`src/rtl/debounce_multi.sv`:
```
`default_nettype none
// ============================================================================
// Module      : debounce_multi
// Description : Multi-channel run-length debouncer. Each channel accepts a
//               new level only after the raw input has differed from the
//               current output for HI_TH (rising) or LO_TH (falling)
//               consecutive cycles. It produces one-cycle rise/fall pulses on
//               accepted changes and a glitch pulse when a candidate run is
//               abandoned before reaching its threshold.
//               Optional macro DEBOUNCE_SYNC_EN inserts a 2-flop synchroniser
//               per channel ahead of the filter, adding 2 cycles of latency.
// Revision    : 1.0 - initial release
// ============================================================================
module debounce_multi #(
    parameter int   CH    = 4,
    parameter int   CNT_W = 4,
    parameter int   HI_TH = 4,
    parameter int   LO_TH = 4,
    parameter logic INIT  = 1'b1
) (
    input  logic          clk,
    input  logic          rst,
    input  logic [CH-1:0] in,
    output logic [CH-1:0] out,
    output logic [CH-1:0] rise,
    output logic [CH-1:0] fall,
    output logic [CH-1:0] glitch
);

    // Terminal counts; one extra bit so a threshold of 2^CNT_W still fits.
    localparam logic [CNT_W:0] c_hi_m1 = (CNT_W+1)'(HI_TH - 1);
    localparam logic [CNT_W:0] c_lo_m1 = (CNT_W+1)'(LO_TH - 1);
    localparam logic [CNT_W-1:0] c_one = CNT_W'(1);

    logic [CH-1:0] w_s;

`ifdef DEBOUNCE_SYNC_EN
    logic [CH-1:0] r_sync1;
    logic [CH-1:0] r_sync2;

    // Two-stage synchroniser; preset to INIT so reset release looks quiet.
    always_ff @(posedge clk) begin
        if (rst) begin
            r_sync1 <= {CH{INIT}};
            r_sync2 <= {CH{INIT}};
        end else begin
            r_sync1 <= in;
            r_sync2 <= r_sync1;
        end
    end

    assign w_s = r_sync2;
`else
    assign w_s = in;
`endif

    generate
        for (genvar i = 0; i < CH; i++) begin : g_ch
            logic [CNT_W-1:0] r_cnt;
            logic             r_out;
            logic             r_rise;
            logic             r_fall;
            logic             r_glitch;
            logic [CNT_W:0]   w_th_m1;
            logic             w_at_th;

            // Threshold follows the direction the sample is trying to move to.
            assign w_th_m1 = w_s[i] ? c_hi_m1 : c_lo_m1;
            assign w_at_th = ({1'b0, r_cnt} == w_th_m1);

            // Per-channel run-length filter with registered event pulses.
            always_ff @(posedge clk) begin
                if (rst) begin
                    r_cnt    <= '0;
                    r_out    <= INIT;
                    r_rise   <= 1'b0;
                    r_fall   <= 1'b0;
                    r_glitch <= 1'b0;
                end else begin
                    r_rise   <= 1'b0;
                    r_fall   <= 1'b0;
                    r_glitch <= 1'b0;
                    if (w_s[i] == r_out) begin
                        // A non-zero count here means a run was abandoned.
                        r_glitch <= (r_cnt != '0);
                        r_cnt    <= '0;
                    end else if (w_at_th) begin
                        r_out  <= w_s[i];
                        r_rise <= w_s[i];
                        r_fall <= ~w_s[i];
                        r_cnt  <= '0;
                    end else begin
                        r_cnt <= r_cnt + c_one;
                    end
                end
            end

            assign out[i]    = r_out;
            assign rise[i]   = r_rise;
            assign fall[i]   = r_fall;
            assign glitch[i] = r_glitch;
        end
    endgenerate

endmodule
`default_nettype wire

```
`config.mk`:
```
export PLATFORM = ihp-sg13g2
export DESIGN_NAME = debounce_multi
export DESIGN_NICKNAME = d
export VERILOG_FILES = /design/src/rtl/debounce_multi.sv
export SDC_FILE = /design/constraint.sdc
export NUM_CORES = 1
export LEC_CHECK = 0
export ABC_AREA = 1
export BUFFER_PORTS_ARGS = -buffer_cell sg13g2_buf_4
export CORE_MARGIN = 20
export CORE_UTILIZATION = 40
export DETAILED_ROUTE_END_ITERATION = 16
export PLACE_DENSITY_LB_ADDON = 0.3
export SYNTH_ARGS = -nofsm -noshare
export SYNTH_HDL_FRONTEND = slang
export SYNTH_SLANG_ARGS = --single-unit
```
`constraint.sdc`:
```
create_clock -name clk -period 1.7 [get_ports clk]
set_input_delay 0.085 -clock clk [delete_from_list [all_inputs] [get_ports clk]]
set_output_delay 0.085 -clock clk [all_outputs]
set_load 0.03 [all_outputs]
```
`ihp-sg13g2_excerpts/config.mk`:
```
# From ihp-sg13g2/config.mk (excerpt)
# A value set with ?= is a default, which the design's own settings replace.
export DONT_USE_CELLS += \
sg13g2_lgcp_1 \
sg13g2_sighold \
sg13g2_slgcp_1 \
sg13g2_dfrbp_2
export IO_PLACER_V ?= Metal2
export IO_PLACER_H ?= Metal3
export CORE_MARGIN ?= 17.5
export PLACE_DENSITY ?= 0.65
export MIN_ROUTING_LAYER    ?= Metal2
export MAX_ROUTING_LAYER    ?= Metal5
```
`ihp-sg13g2_excerpts/tech.lef`:
```
# From ihp-sg13g2/lef/sg13g2_tech.lef (excerpt)
LAYER Metal1
  TYPE ROUTING ;
  DIRECTION HORIZONTAL ;
  PITCH 0.42 ;
  WIDTH 0.16 ;
END Metal1
LAYER Metal2
  TYPE ROUTING ;
  DIRECTION VERTICAL ;
  PITCH 0.48 ;
  WIDTH 0.20 ;
END Metal2
LAYER Metal3
  TYPE ROUTING ;
  DIRECTION HORIZONTAL ;
  PITCH 0.42 ;
  WIDTH 0.20 ;
END Metal3
LAYER Metal4
  TYPE ROUTING ;
  DIRECTION VERTICAL ;
  PITCH 0.48 ;
  WIDTH 0.20 ;
END Metal4
LAYER Metal5
  TYPE ROUTING ;
  DIRECTION HORIZONTAL ;
  PITCH 0.42 ;
  WIDTH 0.20 ;
END Metal5
# From ihp-sg13g2/lef/sg13g2_stdcell.lef (excerpt)
SITE CoreSite
  CLASS CORE ;
  SIZE 0.48 BY 3.78 ;
END CoreSite
```
`ihp-sg13g2_excerpts/setRC.tcl`:
```
# From ihp-sg13g2/setRC.tcl (excerpt)
# kohm/um and pF/um, for estimates until the routed wires are extracted.
set_layer_rc -layer Metal2 -resistance 2.53519E-03 -capacitance 1.69121E-04
set_layer_rc -layer Metal3 -resistance 1.54329E-03 -capacitance 1.82832E-04
set_layer_rc -layer Metal4 -resistance 6.31424E-04 -capacitance 1.66454E-04
set_layer_rc -layer Metal5 -resistance 6.84051E-04 -capacitance 8.57431E-05
set_wire_rc -signal -resistance 2.07259E-03 -capacitance 1.73072E-04
set_wire_rc -clock -resistance 2.48603E-03 -capacitance 1.44812E-04
```
`ihp-sg13g2_excerpts/cells.lib`:
```
/* Parts of the Liberty data used for synthesis and timing (excerpt, values as in the source). It
   holds, for a selection of cell families, the type with the most total area after synthesis (run
   1). It also covers part of the worst setup path after synthesis (run 1). Delay tables are given
   for some arcs of that path. Where several tables fit an arc's edges, the slowest sets its delay;
   tables that set no delay on this path are left out. Other cells, attributes and tables are
   omitted. */
/* ihp-sg13g2/lib/sg13g2_stdcell_typ_1p20V_25C.lib */
library (sg13g2_stdcell_typ_1p20V_25C) {
  delay_model : table_lookup;
  capacitive_load_unit (1,pf);
  leakage_power_unit : "1pW";
  time_unit : "1ns";
  voltage_unit : "1V";
  nom_temperature : 25;
  nom_voltage : 1.2;
  operating_conditions (sg13g2_stdcell_typ_1p20V_25C) {
    process : 1;
    temperature : 25;
    voltage : 1.2;
  }
  lu_table_template (TIMING_DELAY_7x7ds1) {
    variable_1 : input_net_transition;
    variable_2 : total_output_net_capacitance;
  }
  cell (sg13g2_buf_1) {
    area : 7.2576;
    cell_leakage_power : 110.317;
    pin (X) {
      direction : "output";
      function : "A";
    }
    pin (A) {
      direction : "input";
      capacitance : 0.00226339;
      rise_capacitance : 0.00229273;
      fall_capacitance : 0.00223405;
    }
  }
  cell (sg13g2_dfrbpq_1) {
    area : 48.9888;
    cell_leakage_power : 510.516;
    pin (Q) {
      direction : "output";
      function : "IQ";
      timing () {
        related_pin : "CLK";
        timing_sense : non_unate;
        timing_type : rising_edge;
        cell_fall (TIMING_DELAY_7x7ds1) {
          index_1 ("0.0186, 0.0966, 0.174, 0.3294, 0.6408, 1.263, 2.5074");
          index_2 ("0.001, 0.0234, 0.039, 0.0648, 0.108, 0.18, 0.3");
          values ( \
            "0.154285, 0.209118, 0.243731, 0.300859, 0.396453, 0.555453, 0.820278", \
            "0.191894, 0.246853, 0.281603, 0.338701, 0.434144, 0.593605, 0.857955", \
            "0.217177, 0.272107, 0.306819, 0.363899, 0.459339, 0.618299, 0.883161", \
            "0.253708, 0.308658, 0.343414, 0.400468, 0.495945, 0.654813, 0.919667", \
            "0.304544, 0.359502, 0.394272, 0.451322, 0.546755, 0.705678, 0.97054", \
            "0.373717, 0.428682, 0.463415, 0.520528, 0.615938, 0.774976, 1.03977", \
            "0.460282, 0.51517, 0.549932, 0.607023, 0.702482, 0.861511, 1.12629" \
          );
        }
      }
    }
    pin (CLK) {
      direction : "input";
      capacitance : 0.00276968;
      rise_capacitance : 0.00296935;
      fall_capacitance : 0.00253673;
    }
    pin (D) {
      direction : "input";
      capacitance : 0.00141962;
      rise_capacitance : 0.00140953;
      fall_capacitance : 0.00142972;
    }
    pin (RESET_B) {
      direction : "input";
      capacitance : 0.00508666;
      rise_capacitance : 0.00509659;
      fall_capacitance : 0.00507838;
    }
    ff (IQ,IQN) {
      clear : "RESET_B'";
      clocked_on : "CLK";
      next_state : "D";
    }
  }
  cell (sg13g2_nand2_2) {
    area : 10.8864;
    cell_leakage_power : 160.595;
    pin (Y) {
      direction : "output";
      function : "!(A*B)";
    }
    pin (A) {
      direction : "input";
      capacitance : 0.00559162;
      rise_capacitance : 0.00568422;
      fall_capacitance : 0.00549903;
    }
    pin (B) {
      direction : "input";
      capacitance : 0.00571313;
      rise_capacitance : 0.00595231;
      fall_capacitance : 0.00547395;
    }
  }
  cell (sg13g2_nor2_1) {
    area : 7.2576;
    cell_leakage_power : 82.9235;
    pin (Y) {
      direction : "output";
      function : "!(A+B)";
      timing () {
        related_pin : "B";
        timing_sense : negative_unate;
        timing_type : combinational;
        cell_rise (TIMING_DELAY_7x7ds1) {
          index_1 ("0.0186, 0.0966, 0.174, 0.3294, 0.6408, 1.263, 2.5074");
          index_2 ("0.001, 0.0234, 0.039, 0.0648, 0.108, 0.18, 0.3");
          values ( \
            "0.0354437, 0.167884, 0.257977, 0.406183, 0.654438, 1.06774, 1.75696", \
            "0.0583183, 0.203188, 0.293381, 0.442158, 0.690831, 1.10461, 1.79402", \
            "0.0706742, 0.236449, 0.327929, 0.476635, 0.725244, 1.14, 1.82824", \
            "0.0875366, 0.294866, 0.395804, 0.54924, 0.798443, 1.21217, 1.90141", \
            "0.110238, 0.382659, 0.507416, 0.682432, 0.944948, 1.36212, 2.05097", \
            "0.139966, 0.503209, 0.664244, 0.885028, 1.19355, 1.64636, 2.34522", \
            "0.178398, 0.659607, 0.878351, 1.16965, 1.5666, 2.11326, 2.89652" \
          );
        }
      }
    }
    pin (A) {
      direction : "input";
      capacitance : 0.00304068;
      rise_capacitance : 0.00301218;
      fall_capacitance : 0.00306918;
    }
    pin (B) {
      direction : "input";
      capacitance : 0.00291906;
      rise_capacitance : 0.00299277;
      fall_capacitance : 0.00284534;
    }
  }
  cell (sg13g2_xnor2_1) {
    area : 14.5152;
    cell_leakage_power : 194.767;
    pin (Y) {
      direction : "output";
      function : "!(A^B)";
      timing () {
        related_pin : "A";
        timing_sense : positive_unate;
        timing_type : combinational;
        when : "B";
        cell_fall (TIMING_DELAY_7x7ds1) {
          index_1 ("0.0186, 0.0966, 0.174, 0.3294, 0.6408, 1.263, 2.5074");
          index_2 ("0.001, 0.0234, 0.039, 0.0648, 0.108, 0.18, 0.3");
          values ( \
            "0.071193, 0.16795, 0.232227, 0.338121, 0.51493, 0.809684, 1.30039", \
            "0.106734, 0.203694, 0.26812, 0.374088, 0.551458, 0.84564, 1.33683", \
            "0.130174, 0.227612, 0.291968, 0.397946, 0.575111, 0.869976, 1.36067", \
            "0.163839, 0.262362, 0.326809, 0.43271, 0.609731, 0.904456, 1.39557", \
            "0.210486, 0.31224, 0.376005, 0.482153, 0.658833, 0.953468, 1.44452", \
            "0.269102, 0.378545, 0.442499, 0.54727, 0.723865, 1.01858, 1.50942", \
            "0.341313, 0.465667, 0.529794, 0.635591, 0.811128, 1.10565, 1.59615" \
          );
        }
      }
    }
    pin (A) {
      direction : "input";
      capacitance : 0.00562179;
      rise_capacitance : 0.00565498;
      fall_capacitance : 0.0055886;
    }
    pin (B) {
      direction : "input";
      capacitance : 0.00508831;
      rise_capacitance : 0.00510961;
      fall_capacitance : 0.00506701;
    }
  }
}
```
-- Yosys cells after proc, flatten, opt, wreduce, memory -nomap -nowiden
Cells that the tools add are included.
- register bits after elaboration: 32
- bits of input ports: 6
- output and inout bits: 16
- word-level logic and storage cells: 64
- add/subtract/negate cells: 4
- equality and inequality tests: 8
- bitwise logic cells: 12
- reduce and logical (&&, ||, !) cells: 20
- operators with widths (kind ; count):
    OR reduction 3 bit ; 8
    adder 4 x 1 -> 4 bit, second input constant ; 4
    == test 4 x 2 -> 1 bit, second input constant ; 4
    nonzero test 4 bit ; 4
    inverter 1 bit ; 12
    AND reduction 2 bit ; 4
    OR reduction 2 bit ; 4
    == test 1 bit ; 4

-- Logic depth before layout (Yosys ltp)
Gate-level depths: netlist (run 1).
- word-level depth: 3
- mapped depth: 5
- depth with buffers taken out: 5

-- Worst setup path before layout (run 1)
No wires, ideal clock.
- path type: register to register
- start point: register g_ch[3].r_out
- end point: register g_ch[3].r_cnt[0]
- setup time: 0.122 ns
- arrival time: 0.488 ns
- data required time: 1.578 ns
- path slack: 1.090 ns
- stages on the path, launching flop included: 5
- path buffers: 0
- clock period less this slack: 0.610 ns
- path through: dfrbpq_1 -> xnor2_1 -> nor2_1 -> nand2_1 -> nor2_1
- word-level cells in the longest chain between the ends: 2
- ends and longest elaborated chain (what ; line ; RTL):
    start, declared ; 60 ; logic r_out;
    start signal, assigned ; 88 ; r_out <= w_s[i];
    == test 1 bit ; 83 ; if (w_s[i] == r_out) begin
    OR reduction 3 bit (no source line) ; -- ;
    end signal, assigned ; 93 ; r_cnt <= r_cnt + c_one;
    end, declared ; 59 ; logic [CNT_W-1:0] r_cnt;
No other way between the ends.
A chain may end at the register's enable or synchronous reset.

-- Worst setup path in the final report (run 1)
- start point: input port in[0]
- end point: register g_ch[0].r_cnt[0]
- word-level cells in the longest chain between the ends: 2
- ends and longest elaborated chain (what ; line ; RTL):
    start, declared ; 23 ; input logic [CH-1:0] in,
    == test 1 bit ; 83 ;
    OR reduction 3 bit (no source line) ; -- ;
    end signal, assigned ; 93 ;
    end, declared ; 59 ;
No other way between the ends.

-- Use of the excerpt's cells after synthesis (run 1)
- cells by type (library cell ; count ; area of all instances (um2)):
    dfrbpq_1 ; 32 ; 1567.6
    nor2_1 ; 28 ; 203.2
    nand2_2 ; 11 ; 119.8
    buf_1 ; 16 ; 116.1
    xnor2_1 ; 7 ; 101.6
    other types (15) ; 66 ; 604.2
    total ; 160 ; 2712.5

-- Cell delays on the worst setup path before layout (run 1)
No wires, ideal clock.
- path type: register to register
- clock arrival at the launching flip-flop: 0.0000 ns
- arc by arc (library cell ; pins ; edges ; input slew (ns) ; load capacitance (pF) ; arc delay (ns) ; arrival at the output (ns)):
    dfrbpq_1 ; CLK->Q ; rise->fall ; 0.0000 ; 0.0192 ; 0.1898 ; 0.1898
    xnor2_1 ; A->Y ; fall->fall ; 0.0666 ; 0.0057 ; 0.1133 ; 0.3031
    nor2_1 ; B->Y ; fall->rise ; 0.0589 ; 0.0029 ; 0.0592 ; 0.3624
    nand2_1 ; A->Y ; rise->fall ; 0.0508 ; 0.0085 ; 0.0738 ; 0.4361
    nor2_1 ; B->Y ; fall->rise ; 0.0648 ; 0.0014 ; 0.0515 ; 0.4877
- arrival time: 0.4877 ns
- data required time: 1.5777 ns
- path slack: 1.0900 ns

==> results of run 1 <==
## worst min path at each step
stage | to | slack [ns] | depth (start not counted)
floorplan | g_ch[2].r_fall | 0.14 | 1
global placement | g_ch[0].r_fall | 0.24 | 2
detailed placement | g_ch[0].r_fall | 0.24 | 2
CTS | g_ch[1].r_fall | 0.005 | 2
global route | g_ch[0].r_fall | 0.0000001 | 2
finish | g_ch[0].r_fall | 0.02 | 2
## per-layer routing
metal | wire length, um | track usage (%) | share of wire [%] | vias to the layer above
Metal1 | - | - | - | 581
Metal2 | 1910 | 9.57 | 54 | 388
Metal3 | 1640 | 6.24 | 46 | 4
Metal4 | 11 | 0 | 0.31 | 0
Metal5 | 0 | 0 | 0 | -
## what timing repair did
item | 4_1_cts | 5_1_grt
setup buffers | 0 | 0
endpoints found under the hold margin | 0 | 3
hold buffers | 0 | 3
endpoints found under the setup margin | 0 | 0
## cell usage after synthesis (all sizes together)
cell type | instances | area (sq um)
dfrbpq | 32 | 1570
nand3 | 9 | 81.6
xor2 | 2 | 29.0
nor3 | 7 | 70.8
nor2b | 10 | 90.7
inv | 12 | 81.6
tiehi | 1 | 7.26
nand2 | 24 | 214
a21oi | 4 | 36.3
nor4 | 4 | 65.3
xnor2 | 7 | 102
nor2 | 31 | 236
buf | 17 | 131
## cell families (layout without fill, tap and decap cells)
logic type / after synthesis / count (layout) / share of synthesized area [%]
XOR/XNOR: 9 / 9 / 4.82
buffers and inverters: 29 / 47 / 7.83
AND/OR/NAND/NOR: 85 / 85 / 28.0
flip-flops: 32 / 32 / 57.8
AO/OA/AOI/OAI: 4 / 4 / 1.34
other: 1 / 32 / 0.268
## per-stage QoR
stage / util (%) / worst slack, ns / instances / hold slack (ns) / area (sq um)
CTS: 50.0 / 0.964 / 206 / 0.00464 / 3260
global route: 50.7 / 0.855 / 209 / 0.000000125 / 3310
floorplan: - / 1.09 / 191 / 0.141 / 2940
finish: 50.7 / 0.917 / 209 / 0.0175 / 3310
global placement: 48.0 / 0.919 / 197 / 0.236 / 3130
detailed placement: 48.0 / 0.903 / 197 / 0.236 / 3130
## power groups by stage
stage / clock (mW) / combinational [mW] / sequential [mW]
6_report: 0.356 / 0.0670 / 1.03
5_1_grt: 0.409 / 0.0753 / 1.03
4_1_cts: 0.374 / 0.0624 / 1.03
3_5_place_dp: 0 / 0.0623 / 1.04
3_3_place_gp: 0 / 0.0622 / 1.04
2_1_floorplan: 0 / 0.0435 / 1.04
## cell type report
type / count / area, sq um
Fill cell: 380 / 3210
Sequential cell: 32 / 1570
Multi-Input combinational cell: 98 / 925
Timing Repair Buffer: 26 / 368
Tie cell: 32 / 232
Clock buffer: 9 / 131
Inverter: 12 / 81.6
## critical path, cell delays in order
cell	delay (ns)
dlygate4sd3_1	0.36
buf_4	0.08
xnor2_1	0.13
nor2_2	0.08
nand2_2	0.07
nor2_1	0.06
## flip-flops by register name, summed over array words and instances, names as in the netlist
name and count:
g_ch.r_out 4, g_ch.r_glitch 4, g_ch.r_fall 4, g_ch.r_cnt 16, g_ch.r_rise 4
==> impl_results.md, run 1 <==
- Status: completed
- CTS sink count: 32
- Drc violations: 0
- Vias in the first global route: 1,006
- Clock power share: 24.5%
- Global-route wire length before repair: 5930 um
- R2R Setup Slk: 0.98 ns
- Final setup fails: 0
- Root Buffer: buf_4
- Sum of negative setup slack: 0 ns
- Worst-Skew Late Latency: 0.21 ns
- Switch share: 14.4%
- Worst setup SP type: input pin
- Crit path capture: g_ch[0].r_cnt[0]
- Slew Limit Fails: 0
- P_leak: 217 nW
- Worst r2r path cells: 4
- Die area: 15,000 sq um
- Critical Path RT: 1.79 ns
- Tap cells: 0
- FP Rows: 21
- Global Route Usage Sum: 3.86%
- Routability cong.: 0.479
- Initial DRC count: 29
- Die height: 122 um
- Layout cell share with drive strength beyond 1: 23.9%
- Final worst-path cycle share: 46.1%
- Power per cell area: 439 nW/um^2
- Hold Crit Class: input pin to flip-flop
- RR Startpoint: g_ch[3].r_out
- #FFs+latches synth: 32
- Vias: 973
- VDD IR max: 1.50 mV
- HP Start: rst
- Post-synthesis cell area: 2710 sq um
- Register area share after synthesis: 57.8%
- Synth cell types: 20
- H-tree depth: 3
- Clock buffer depth: 2
- Internal Power: 1.24 mW
- Die X: 122 um
- Ant diodes: 0
- Syn_area_per_cell: 17.0 sq um
- CP Class: input pin to flip-flop
- Post-DR wirelength/cell: 17.0 um
- TritonCTS clock tree: built
- Logic gate share of total power: 4.6%
- Worst flop-to-flop path endpoint: g_ch[3].r_cnt[0]
- Fin crit period: 0.783 ns
- Vias per inst: 4.66
- CTS buffer count: 9
- Reg power frac: 70.8%
- Worst Skew: 0.00307 ns
- Crit path DAT: 0.88 ns
- Final wirelength: 3560 um
- F_max: 1280 MHz
- Relative slew slack: 90.7%
- Synth warn: 1
- Global route overflow: 0
- DP Wirelength: 2860 um
- Commonest cells after routing, fill and taps aside: dfrbpq_1, tiehi, buf_4, nor2_1, nand2_1
- Pins over their fanout limit: 0
- Initial Util: 41.6%
- RSZ-0062 raised after global routing: false
- Port bufs: 21
- Post-cts repair resize count: 0
- Largest net degree at the start of global routing: 9
- Post-route ant nets: 0
- Final nets: 217
- Worst Path Max Fanout: 3
- IO Count: 22
- CTS clk-pin slew, worst paths: 0.04 ns
- Psw: 209 uW
- Max Cap Violations: 0
- Syn-to-layout area delta: 21.9%
- Antenna violations before repair: 0
- Overall Power: 1.45 mW
- Worst-Margin Slew: 0.233 ns
- Crit path capture type: flip-flop
- First-pass iteration count of the detailed router: 4
- Core Region: 6520 sq um
- Cell count after synthesis: 160
- Fin. Hold Viols: 0
- CP startpoint: in[0]
Power figures use the tool's default switching activity.
==> inputs of run 2 (changes only) <==
Clock period 1.7 ns to 0.8 ns, I/O delays scaled along.
==> impl_results.md, run 2 (synthesized netlist as in run 1, its figures left out) <==
- Layout cell share with drive strength beyond 1: 23.7% (was 23.9%)
- Port bufs: 21 (unchanged)
- Crit path capture: g_ch[1].r_cnt[2] (was g_ch[0].r_cnt[0])
- Fin cells: 211 (was 209)
- Commonest cells after routing, fill and taps aside: dfrbpq_1, tiehi, buf_4, nor2_1, nand2_1 (unchanged)
- CTS sink count: 32 (unchanged)
- Slew Limit Fails: 0 (unchanged)
- Initial Util: 41.6% (unchanged)
- Ant diodes: 0 (unchanged)
- Crit path buf inv count: 2 (unchanged)
- P_leak: 215 nW (was 217 nW)
- CP Class: input pin to flip-flop (unchanged)
- Vias in the first global route: 1,046 (was 1,006)
- Cells after DPL: 198 (was 197)
- Fin. Hold Viols: 0 (unchanged)
- First-pass iteration count of the detailed router: 4 (unchanged)
- Vias: 989 (was 973)
- Worst flop-to-flop path endpoint: g_ch[3].r_cnt[0] (unchanged)
- RSZ-0062 raised after global routing: false (unchanged)
- Crit path DAT: 0.84 ns (was 0.88 ns)
- R2R Setup Slk: 0.09 ns (was 0.98 ns)
- Relative slew slack: 93.8% (was 90.7%)
- Routability cong.: 0.471 (was 0.479)
- Syn-to-layout area delta: 22.7% (was 21.9%)
- TritonCTS clock tree: built (unchanged)
- IO Count: 22 (unchanged)
- Global route overflow: 0 (unchanged)
- Status: completed (unchanged)
- Critical Path RT: 0.89 ns (was 1.79 ns)
- Final wirelength: 3620 um (was 3560 um)
- Final setup fails: 0 (unchanged)
- Sum of negative setup slack: 0 ns (unchanged)
- Hold Crit Class: input pin to flip-flop (unchanged)
- Clock buffer depth: 2 (unchanged)
- HP Start: rst (unchanged)
- Tap cells: 0 (unchanged)
- CP startpoint: in[1] (was in[0])
- Flip-flop count of the largest register after layout: 16 (unchanged)
- Die height: 122 um (unchanged)
- Die X: 122 um (unchanged)
- Crit-path max cell delay: 0.36 ns (about the same)
- Fin crit period: 0.747 ns
- Worst-path cell chain: dlygate4sd3_1 -> buf_4 -> xnor2_1 -> nor2_2 -> nand2_2 -> nor2_1 (unchanged)
- Drc violations: 0 (unchanged)
- Final nets: 219 (was 217)
- Root Buffer: buf_4 (unchanged)
- Initial DRC count: 42 (was 29)
- Max Cap Violations: 0 (unchanged)
- Core Region: 6520 sq um (unchanged)
- H-tree depth: 3 (unchanged)
- Slowest-stage cell, CP: dlygate4sd3_1 (unchanged)
- Dpl ws: 0.0856 ns (was 0.903 ns)
- Fin util: 51.1% (was 50.7%)
- FP Rows: 21 (unchanged)
- Overall Power: 3.09 mW (was 1.45 mW)
- Global Route Usage Sum: 3.81% (was 3.86%)
- Post-route ant nets: 0 (unchanged)
- Worst setup SP type: input pin (unchanged)
- F_max: 1340 MHz
- Biggest register: g_ch.r_cnt (unchanged)
- CTS clk-pin slew, worst paths: 0.04 ns (about the same)
- Crit path capture type: flip-flop (unchanged)
- DP Wirelength: 2840 um (was 2860 um)
- Power per cell area: 928 nW/um^2 (was 439 nW/um^2)
- Final worst-path cycle share: 93.3%
- Worst r2r path cells: 4 (unchanged)
- Worst-Skew Late Latency: 0.21 ns (about the same)
- Pins over their fanout limit: 0 (unchanged)
- Setup ws final: 0.0532 ns (was 0.917 ns)
- Crit path max-delay family: buffers and inverters (unchanged)
- Worst Skew: 0.00358 ns (was 0.00307 ns)
- Worst-Margin Slew: 0.155 ns (was 0.233 ns)
- Global-route wire length before repair: 5890 um (was 5930 um)
- CTS buffer count: 9 (unchanged)
- Die area: 15,000 sq um (unchanged)
- Largest net degree at the start of global routing: 9 (unchanged)
- Antenna violations before repair: 0 (unchanged)
- Vias per inst: 4.69 (was 4.66)
- Crit path depth: 6 (unchanged)
- VDD IR max: 4.57 mV (was 1.50 mV)
- Worst Path Max Fanout: 4 (was 3)
- Post-DR wirelength/cell: 17.1 um (was 17.0 um)
- RR Startpoint: g_ch[3].r_out (unchanged)
[run 2: metal layers]
layer | routed length, um | share of wire, % | track usage (%) | up-vias
Metal1 | - | - | - | 586
Metal4 | 16 | 0.44 | 0 | 0
Metal2 | 1910 | 53 | 9.28 | 399
Metal3 | 1690 | 47 | 6.29 | 4
Metal5 | 0 | 0 | 0 | -
[run 2: how the worst min path moves through the flow]
| stage | to | slack (ns) | cells past startpoint |
|---|---|---|---|
| final | g_ch[3].r_fall | 0.03 | 2 |
| after global routing | g_ch[3].r_fall | 0.02 | 2 |
| after CTS | g_ch[3].r_fall | 0.02 | 2 |
| after detailed placement | g_ch[0].r_fall | 0.19 | 2 |
| after global placement | g_ch[0].r_fall | 0.19 | 2 |
| after floorplan | g_ch[2].r_fall | 0.1 | 1 |
[run 2: final cells by class]
cell class / instances / area [sq um]
inverters: 12 / 81.6
repair buffers: 28 / 392
flip-flops and latches: 32 / 1570
clock buffers: 9 / 131
fillers: 378 / 3190
tie cells: 32 / 232
multi-input cells: 98 / 925
[run 2: through the flow]
stage	cell area, sq um	hold WS, ns
floorplan	2940	0.0963
global placement	3130	0.193
detailed placement	3130	0.192
CTS	3330	0.0240
global route	3330	0.0151
finish	3330	0.0295
[run 2: timing repair]
action                                 4_1_cts  5_1_grt
gates resized for setup                      0        0
endpoints found under the hold margin        4        0
hold buffers                                 4        0
setup buffers                                0        0
[run 2: where the power goes]
part	internal [mW]	total, mW	switching (mW)
sequential	2.17	2.19	0.0134
clock	0.410	0.757	0.346
combinational	0.0618	0.147	0.0850
total	2.64	3.09	0.445
==> inputs of run 3 (changes only) <==
Clock period 0.8 ns to 0.95 ns, I/O delays scaled along.
==> impl_results.md, run 3 (synthesized netlist as in run 1, its figures left out) <==
- Die height: 122 um (unchanged)
- CP Class: input pin to flip-flop (unchanged)
- Routability cong.: 0.473 (was 0.471)
- Metal3 wire len: 1600 um (was 1690 um)
- CTS sink count: 32 (unchanged)
- Initial Util: 41.6% (unchanged)
- Power per cell area: 780 nW/um^2 (was 928 nW/um^2)
- IO Count: 22 (unchanged)
- TritonCTS clock tree: built (unchanged)
- Commonest cells after routing, fill and taps aside: dfrbpq_1, tiehi, buf_4, nor2_1, nand2_1 (unchanged)
- Final nets: 218 (was 219)
- Final wirelength: 3500 um (was 3620 um)
- Ant diodes: 0 (unchanged)
- Cells after DPL: 197 (was 198)
- Post-route ant nets: 0 (unchanged)
- Root Buffer: buf_4 (unchanged)
- Reg power frac: 71.0% (was 70.8%)
- CTS clk-pin slew, worst paths: 0.04 ns (about the same)
- Largest net degree at the start of global routing: 9 (unchanged)
- Vias per inst: 4.80 (was 4.69)
- Final setup fails: 0 (unchanged)
- Crit path DAT: 0.84 ns (about the same)
- Routed Metal4 length: 10 um (was 16 um)
- Switch share: 14.1% (was 14.4%)
- Clock buffer depth: 2 (unchanged)
- Hold_ws: 0.0233 ns (was 0.0295 ns)
- Port bufs: 21 (unchanged)
- Logic gate share of total power: 4.7% (was 4.8%)
- Global route overflow: 0 (unchanged)
- Fin crit period: 0.748 ns
- H-tree depth: 3 (unchanged)
- Drc violations: 0 (unchanged)
- Worst Path Max Fanout: 3 (was 4)
- Biggest register: g_ch.r_cnt (unchanged)
- Worst-Skew Late Latency: 0.21 ns (about the same)
- Internal Power: 2.23 mW (was 2.64 mW)
- Initial DRC count: 49 (was 42)
- Pins over their fanout limit: 0 (unchanged)
- Clock power share: 24.3% (was 24.5%)
- Hold Path Stages: 2 (unchanged)
- Antenna violations before repair: 0 (unchanged)
- FP Rows: 21 (unchanged)
- Vias: 1,009 (was 989)
- Fin. Hold Viols: 0 (unchanged)
- Psw: 367 uW (was 445 uW)
- Critical Path RT: 1.04 ns (was 0.89 ns)
- Sum of negative setup slack: 0 ns (unchanged)
- First-pass iteration count of the detailed router: 3 (was 4)
- RSZ-0062 raised after global routing: false (unchanged)
- Final worst-path cycle share: 78.8%
- DP Wirelength: 2830 um (was 2840 um)
- Core Region: 6520 sq um (unchanged)
- Syn-to-layout area delta: 22.5% (was 22.7%)
- Tap cells: 0 (unchanged)
- Fin cells: 210 (was 211)
- Global-route wire length before repair: 5850 um (was 5890 um)
- Worst r2r path cells: 4 (unchanged)
- Layout cell share with drive strength beyond 1: 23.8% (was 23.7%)
- Fillers: 391 (was 378)
- Global Route Usage Sum: 3.75% (was 3.81%)
- Post-DR wirelength/cell: 16.7 um (was 17.1 um)
- Flip-flop count of the largest register after layout: 16 (unchanged)
- Relative slew slack: 94.2% (was 93.8%)
- Crit path capture type: flip-flop (unchanged)
- Die area: 15,000 sq um (unchanged)
- Slew Limit Fails: 0 (unchanged)
- Worst setup SP type: input pin (unchanged)
- Die X: 122 um (unchanged)
- CTS buffer count: 9 (unchanged)
- Hold Crit Class: input pin to flip-flop (unchanged)
- F_max: 1340 MHz
- Status: completed (unchanged)
- Metal2 WL: 1880 um (was 1910 um)
- Max Cap Violations: 0 (unchanged)
- Vias in the first global route: 1,043 (was 1,046)
- VDD IR max: 5.66 mV (was 4.57 mV)
- Worst Skew: 0.00226 ns (was 0.00358 ns)
- Worst-Margin Slew: 0.145 ns (was 0.155 ns)
- P_leak: 213 nW (was 215 nW)
==> run 3: changes by cell type in the layout (fill, tap and decap cells not counted) <==
cell and delta:
buf_1 -1
==> run 3: metal layers <==
metal,GRT usage (%),share of wire (%),vias to the layer above
Metal2,9.15,54,424
Metal4,0,0.29,0
Metal5,0,0,-
Metal1,-,-,583
Metal3,6.19,46,2
==> run 3: repair_timing <==
item / CTS / global route
endpoints found under the setup margin: 0 / 0
setup buffers: 0 / 0
hold endpoints to repair: 4 / 0
hold buffers: 4 / 0
resized for setup: 0 / 0
==> run 3: cell type report <==
class / count / area [sq um] / area share, %
tie: 32 / 232 / 6.99
timing repair buffer: 27 / 385 / 11.6
sequential: 32 / 1570 / 47.2
inverter: 12 / 81.6 / 2.46
multi-input combinational: 98 / 925 / 27.9
clock buffer: 9 / 131 / 3.93
==> run 3: per-stage QoR <==
stage | total power [mW] | utilization (%) | worst slack [ns] | cell area (sq um)
6_report | 2.59 | 51.0 | 0.202 | 3320
5_1_grt | 2.69 | 51.0 | 0.156 | 3320
4_1_cts | 2.62 | 51.0 | 0.203 | 3320
3_5_place_dp | 1.97 | 48.0 | 0.252 | 3130
3_3_place_gp | 1.97 | 48.0 | 0.233 | 3130
2_1_floorplan | 1.93 | - | 0.340 | 2940
==> run 3: worst paths after layout <==
path / endpoint / startpoint / slack (ns)
max: g_ch[0].r_cnt[0] / in[0] / 0.20
min reg2reg: g_ch[1].r_cnt[0] / g_ch[1].r_cnt[0] / 0.28
max reg2reg: g_ch[3].r_cnt[0] / g_ch[3].r_out / 0.25
min: g_ch[0].r_fall / rst / 0.02
==> run 3: power by group through the flow <==
stage	Clock, mW	Sequential, mW	Combinational, mW
detailed placement	0	1.86	0.111
CTS	0.659	1.84	0.122
floorplan	0	1.86	0.0778
finish	0.630	1.84	0.122
global placement	0	1.86	0.112
global route	0.710	1.84	0.136
==> run 3: worst max-delay path, stage by stage <==
cell and delay [ns]:
dlygate4sd3_1 0.36, buf_4 0.08, xnor2_1 0.12, nor2_2 0.09, nand2_2 0.07, nor2_1 0.06
